--- config.mk ---
export PLATFORM = ihp-sg13g2
export DESIGN_NAME = zone_temporal_filter
export DESIGN_NICKNAME = d
export VERILOG_FILES = /design/src/rtl/zone_temporal_filter.sv
export SDC_FILE = /design/constraint.sdc
export NUM_CORES = 2
export LEC_CHECK = 0
export ABC_AREA = 1
export BUFFER_PORTS_ARGS = -buffer_cell sg13g2_buf_2
export CORE_MARGIN = 25
export CORE_UTILIZATION = 30
export CTS_BUF_LIST = sg13g2_buf_4
export DETAILED_ROUTE_END_ITERATION = 10
export SYNTH_ARGS = -nofsm -noshare
export SYNTH_HDL_FRONTEND = slang
export SYNTH_SLANG_ARGS = --single-unit
--- constraint.sdc ---
create_clock -name i_pix_clk -period 4.3 [get_ports i_pix_clk]
set_input_delay 0.43 -clock i_pix_clk [delete_from_list [all_inputs] [get_ports i_pix_clk]]
set_output_delay 0.43 -clock i_pix_clk [all_outputs]
set_load 0.01 [all_outputs]
--- src/rtl/zone_temporal_filter.sv ---
// zone_temporal_filter
//   Per-zone temporal IIR smoother with optional ambient-brightness scaling.
//   Sits between the zone averager and the MiniLED driver. It takes the
//   serial zone stream (index/value per zone plus a frame-done pulse),
//   smooths each zone against its previous-frame value, and re-emits the
//   same stream format three cycles later.
//
//   Build option: define ZTF_BRIGHT_SCALE_EN to scale the filtered value by
//   the latched ambient brightness code. When it is undefined, i_bright is
//   ignored and the last stage is a plain register.
//
// Ports
//   i_pix_clk      sole clock
//   rst_n          asynchronous active-low reset
//   i_zone_valid   input sample strobe
//   i_zone_idx     input zone index
//   i_zone_data    input zone gray value
//   i_frame_done   one-cycle end-of-frame pulse
//   i_bright       ambient brightness code, latched on i_frame_done
//   i_alpha_shift  smoothing shift k, latched on i_frame_done
//   o_zone_valid   output sample strobe
//   o_zone_idx     output zone index
//   o_zone_data    filtered (and optionally scaled) value
//   o_frame_done   frame-done pulse aligned with the last sample's output
//   o_frame_err    pulses with o_frame_done when the zone count was wrong
//
// state   | meaning
// S_PRIME | history not trusted; filtered value = new sample
// S_RUN   | history valid; IIR smoothing active

module zone_temporal_filter #(
  parameter int NUM_ZONES  = 360,
  parameter int IDX_W      = 9,
  parameter int MIN_BRIGHT = 16
) (
  input  logic             i_pix_clk,
  input  logic             rst_n,
  input  logic             i_zone_valid,
  input  logic [IDX_W-1:0] i_zone_idx,
  input  logic [7:0]       i_zone_data,
  input  logic             i_frame_done,
  input  logic [7:0]       i_bright,
  input  logic [1:0]       i_alpha_shift,
  output logic             o_zone_valid,
  output logic [IDX_W-1:0] o_zone_idx,
  output logic [7:0]       o_zone_data,
  output logic             o_frame_done,
  output logic             o_frame_err
);

  localparam int CNT_W = IDX_W + 1;

  typedef enum logic {S_PRIME, S_RUN} state_t;

  state_t           state_q, state_d;
  logic [CNT_W-1:0] cnt_q, cnt_inc;
  logic             in_range, frame_ok;
  logic [1:0]       k_q;
  logic [IDX_W-1:0] rd_idx;

  // S1 stage
  logic             s1_valid_q, s1_prime_q, s1_fd_q, s1_err_q;
  logic [IDX_W-1:0] s1_idx_q;
  logic [7:0]       s1_new_q, rd_q, fwd_data_q, prev_s1;
  logic [1:0]       s1_k_q;
  logic             fwd_q;

  // S2 stage
  logic signed [9:0] diff, bias, step, f_sum;
  logic [7:0]        f;
  logic              s2_valid_q, s2_fd_q, s2_err_q;
  logic [IDX_W-1:0]  s2_idx_q;
  logic [7:0]        s2_f_q, out_val;

  logic [7:0] prev_mem [NUM_ZONES];

  assign in_range = i_zone_valid && (32'(i_zone_idx) < NUM_ZONES);
  assign rd_idx   = in_range ? i_zone_idx : '0;

  // Saturating count so a runaway frame can never wrap back to NUM_ZONES.
  always_comb begin
    cnt_inc = cnt_q;
    if (in_range && (cnt_q != '1)) cnt_inc = cnt_q + 1'b1;
  end
  assign frame_ok = (cnt_inc == CNT_W'(NUM_ZONES));

  always_comb begin
    state_d = state_q;
    if (state_q == S_PRIME && i_frame_done && frame_ok) state_d = S_RUN;
  end

  always_ff @(posedge i_pix_clk or negedge rst_n) begin
    if (!rst_n) begin
      state_q <= S_PRIME;
      cnt_q   <= '0;
      k_q     <= 2'd0;
    end else begin
      state_q <= state_d;
      cnt_q   <= i_frame_done ? '0 : cnt_inc;
      if (i_frame_done) k_q <= i_alpha_shift;
    end
  end

  // History RAM: registered read in S1, write of f in S2.
  always_ff @(posedge i_pix_clk) begin
    if (s1_valid_q) prev_mem[s1_idx_q] <= f;
    rd_q <= prev_mem[rd_idx];
  end

  // The RAM read this cycle cannot see the S2 write landing on the same
  // edge, so capture the write value and substitute it.
  always_ff @(posedge i_pix_clk or negedge rst_n) begin
    if (!rst_n) begin
      s1_valid_q <= 1'b0;
      s1_idx_q   <= '0;
      s1_new_q   <= '0;
      s1_prime_q <= 1'b0;
      s1_k_q     <= 2'd0;
      s1_fd_q    <= 1'b0;
      s1_err_q   <= 1'b0;
      fwd_q      <= 1'b0;
      fwd_data_q <= '0;
    end else begin
      s1_valid_q <= in_range;
      s1_idx_q   <= i_zone_idx;
      s1_new_q   <= i_zone_data;
      s1_prime_q <= (state_q == S_PRIME);
      s1_k_q     <= k_q;
      s1_fd_q    <= i_frame_done;
      s1_err_q   <= i_frame_done && !frame_ok;
      fwd_q      <= s1_valid_q && (s1_idx_q == i_zone_idx);
      fwd_data_q <= f;
    end
  end

  assign prev_s1 = fwd_q ? fwd_data_q : rd_q;

  // Bias rises by 2^k-1 so rises round up and falls round down; any
  // nonzero difference therefore moves the value by at least one code.
  always_comb begin
    diff  = $signed({2'b00, s1_new_q}) - $signed({2'b00, prev_s1});
    bias  = '0;
    if (diff > 0) bias = $signed((10'd1 << s1_k_q) - 10'd1);
    step  = (diff + bias) >>> s1_k_q;
    f_sum = $signed({2'b00, prev_s1}) + step;
    f     = s1_prime_q ? s1_new_q : f_sum[7:0];
  end

`ifdef ZTF_BRIGHT_SCALE_EN
  logic [7:0]  bright_q, s1_bright_q, s2_bright_q, b_eff;
  logic [16:0] prod;

  always_ff @(posedge i_pix_clk or negedge rst_n) begin
    if (!rst_n) begin
      bright_q    <= 8'd255;
      s1_bright_q <= 8'd255;
      s2_bright_q <= 8'd255;
    end else begin
      if (i_frame_done) bright_q <= i_bright;
      s1_bright_q <= bright_q;
      s2_bright_q <= s1_bright_q;
    end
  end

  always_comb begin
    b_eff   = (32'(s2_bright_q) < MIN_BRIGHT) ? 8'(MIN_BRIGHT) : s2_bright_q;
    prod    = 17'(s2_f_q) * (17'(b_eff) + 17'd1);
    out_val = prod[15:8];
  end
`else
  logic bright_unused;
  assign bright_unused = ^i_bright;
  assign out_val = s2_f_q;
`endif

  always_ff @(posedge i_pix_clk or negedge rst_n) begin
    if (!rst_n) begin
      s2_valid_q   <= 1'b0;
      s2_idx_q     <= '0;
      s2_f_q       <= '0;
      s2_fd_q      <= 1'b0;
      s2_err_q     <= 1'b0;
      o_zone_valid <= 1'b0;
      o_zone_idx   <= '0;
      o_zone_data  <= '0;
      o_frame_done <= 1'b0;
      o_frame_err  <= 1'b0;
    end else begin
      s2_valid_q   <= s1_valid_q;
      s2_idx_q     <= s1_idx_q;
      s2_f_q       <= f;
      s2_fd_q      <= s1_fd_q;
      s2_err_q     <= s1_err_q;
      o_zone_valid <= s2_valid_q;
      o_zone_idx   <= s2_idx_q;
      o_zone_data  <= out_val;
      o_frame_done <= s2_fd_q;
      o_frame_err  <= s2_err_q;
    end
  end

endmodule
==> reports/results.tsv <==
stage	metric	value	unit
yosys	Synth top area share	53.9	%
worst_setup_path	R2R Path Start	fwd_q	
yosys	Synth area leaders	dfrbpq_1 54%, a21oi_1 12%, nor2_1 8.5%, buf_1 4.0%, o21ai_1 3.1%	
sta	Final Cycle Share	95.1	%
drt	drt total wl	646	mm
worst_hold_path	hold path startpoint	s2_idx_q[2]	
yosys	syn_area_per_cell	15.7	um^2
die	Die Y	998	um
yosys	Syn. warnings	1	
grt	Overflow after GRT	0	
cts	CTS tree	built	
sta	measured slew at the worst slew-check pin	949	ps
yosys	#FFs+latches synth	2965	
drt	DR WL Metal4	34.6	mm
yosys	top post-synthesis cells by count	3617 x a21oi_1, 3147 x nor2_1, 2965 x dfrbpq_1	
drt	vias	130000	
yosys	ys flop type	dfrbpq_1	
cts	H-tree levels	7	
worst_setup_path	CP required	4950	ps
worst_setup_path	Reg2Reg Depth	35	
worst_setup_path	Setup crit start kind	input pin	
finish	share of cells above drive strength 1	6.96	%
worst_hold_path	Worst Hold Depth	0	
yosys	Yosys cell types	37	
sta	pins over their fanout limit	10	
drt	DRC	0	
placement	placed standard-cell area	293000	um^2
cts	Root Buffer	buf_4	
power	VDD IR max	7.93	mV
drt	drt via density	6.00	
sta	final setup vio count	0	
die	num tapcells	0	
sta	Peak Freq	0.245	GHz
placement	GPL Wtd Cong	0.474	
yosys	synthesized cell area	269000	um^2
drt	ANT nets after route	0	
power	leakage	37.9	uW
sta	Slew Viols, Final	0	
die	CORE AREA	895000	um^2
placement	PortBufs	42	
worst_hold_path	hold path endpoint	o_zone_idx[2]	
sta	Final Hold Viols	0	
die	starting density of the core	30.1	%
yosys	Syn Inst Count	17200	
drt	WL Metal3	292	mm
grt	initial antenna violation count	16	
power	cell area power density	183	nW/um^2
worst_setup_path	reg-to-reg endpoint	prev_mem[18][2]	
cts	cts bufs inserted	648	
cts	clk sinks	2965	
cts	worst skew pair latency	820	ps
run	max cap viols	0	
sta	Fin Clk Skew	60.5	ps
worst_setup_path	critical path class	in2reg	
sta	Fin Setup TNS	0	ps
cts	clk buf depth	4	
grt	global-route usage over all layers	8.00	%
grt	largest net degree at the start of global routing	17	
finish	Area Overhead vs Synth	13.3	%
drt	First-pass DRT Iterations	5	
placement	Post-Place Cells	20600	
drt	drt initial violations	7940	
yosys	register area share after synthesis	53.9	%
die	die area	995000	um^2
run_status	status	complete, but fails checks	
placement	post-detail-place hpwl	500	mm
worst_setup_path	critical path arrival	4740	ps
finish	fin cells	21600	
run_status	violated checks	fanout limit	
yosys	cell with the most instances after synthesis	a21oi_1	
die	row cnt	250	
finish	Final nets	21400	
grt	vias in the first global route	126000	
sta	RSZ-0062 raised after global routing	true	
drt	Metal2 wire length	318	mm
sta	Tmin final	4090	ps
die	die width	998	um
worst_setup_path	FF-to-FF setup slack	320	ps
drt	WL/cell	29.9	um
sta	WHS	186	ps
die	IO Count	51	
yosys	largest area contributor in the netlist	dfrbpq_1	
worst_hold_path	worst min-delay path category	reg2reg	
worst_setup_path	CP max FO	8	
sta	Slew headroom	62.1	%
worst_setup_path	nature of the critical path endpoint	register	
grt	first-pass GRT wire length	947	mm
cts	Clock transition at path regs	50	ps
finish	Final Cell Area	305000	um^2
state kept, by name, indices dropped and copies added (netlist names):
| name | count |
|---|---|
| s1_k_q | 2 |
| cnt_q | 10 |
| o_frame_done | 1 |
| state_q | 1 |
| s2_fd_q | 1 |
| s1_prime_q | 1 |
| rd_q | 8 |
| o_zone_valid | 1 |
| k_q | 2 |
| s1_idx_q | 9 |
| o_zone_idx | 9 |
| out_val | 8 |
| s2_err_q | 1 |
| s1_fd_q | 1 |
| s1_valid_q | 1 |
| s2_valid_q | 1 |
| o_zone_data | 8 |
| o_frame_err | 1 |
| s1_err_q | 1 |
| s1_new_q | 8 |
| fwd_q | 1 |
| s2_idx_q | 9 |
| prev_mem | 2880 |
worst max-delay path: stages:
cell and delay [ps]:
dlygate4sd3_1 360, dlygate4sd3_1 390, buf_2 140, nand2_1 50, a21oi_1 40, o21ai_1 90
nand2_1 130, buf_1 180, inv_1 380, buf_1 300, buf_2 210, buf_1 220
a221oi_1 130, nor3_1 100, nor3_1 80, nor3_1 240, nor3_1 200, nor3_1 420
o21ai_1 140, buf_1 170, o21ai_1 160, buf_4 140
area by class of cell:
type	count	area, um^2
Inverter	565	3100
Sequential cell	2965	145000
Clock inverter	251	1530
Antenna cell	12	65.3
Fill cell	58300	590000
Tie cell	2888	21000
Clock buffer	649	9420
Timing Repair Buffer	2531	22200
Multi-Input combinational cell	11700	103000
cells by family (layout without fill, tap and decap cells):
group           after synthesis  in the layout  share of synthesized area (%)
xor+xnor                     31             31                          0.167
flops                      2965           2965                           53.9
other cells                   1           2900                        0.00269
mux                          31             31                          0.210
buf+inv                    2500           3996                           8.00
simple gates               6621           6621                           19.9
compound gates             5055           5055                           17.7
repair_timing:
| action | in CTS | in global routing |
|---|---|---|
| pin swaps | 0 | 8 |
| hold endpoints to repair | 25 | 4 |
| cloned | 0 | 0 |
| endpoints found under the setup margin | 13 | 691 |
| hold buffers | 25 | 4 |
| setup buffers | 0 | 17 |
| gates resized for setup | 2 | 21 |
power by group:
group | internal, uW | switching [uW]
clock network | 5770 | 7170
registers | 38400 | 327
logic | 1380 | 2740
total | 45600 | 10200
per-stage QoR:
stage	utilization, %	setup WS [ps]	total power, uW
2_1_floorplan	-	939	41700
3_3_place_gp	32.8	83.1	43200
3_5_place_dp	32.8	-37.3	43300
4_1_cts	34.0	39.7	55700
5_1_grt	34.1	-19.0	57400
6_report	34.1	212	55900
layer usage:
| layer | track usage (%) | vias to the layer above | part of all wire, % |
|---|---|---|---|
| Metal2 | 18.8 | 60500 | 49 |
| Metal4 | 0.424 | 53 | 5.4 |
| Metal3 | 13.2 | 3660 | 45 |
| Metal1 | - | 65300 | - |
| Metal5 | 0.0311 | - | 0.11 |
worst max path at each step:
stage	depth (start not counted)	from	slack, ps	end
CTS	43	out_val[3]	40	prev_mem[270][7]
floorplan	44	fwd_q	940	prev_mem[207][7]
global placement	42	fwd_q	80	prev_mem[267][7]
global route	43	fwd_q	-20	prev_mem[113][7]
finish	22	i_zone_idx[6]	210	rd_q[0]
detailed placement	36	fwd_q	-40	prev_mem[18][2]
layout by cell type (no fill, tap or decap), drive strengths merged:
cell type,instances
nand2b,930
and2,9
nor2b,331
nand3,545
nand3b,17
dfrbpq,2965
nor3,779
antennanp,12
xnor2,25
nand2,853
buf,3151
nand4,6
and3,1
o21ai,932
dlygate4sd3,29
a21oi,3623
a22oi,200
mux2,31
nor2,3149
a21o,58
tiehi,2888
nor4,1
inv,816
a221oi,242
xor2,6
Power figures use the tool's default switching activity.
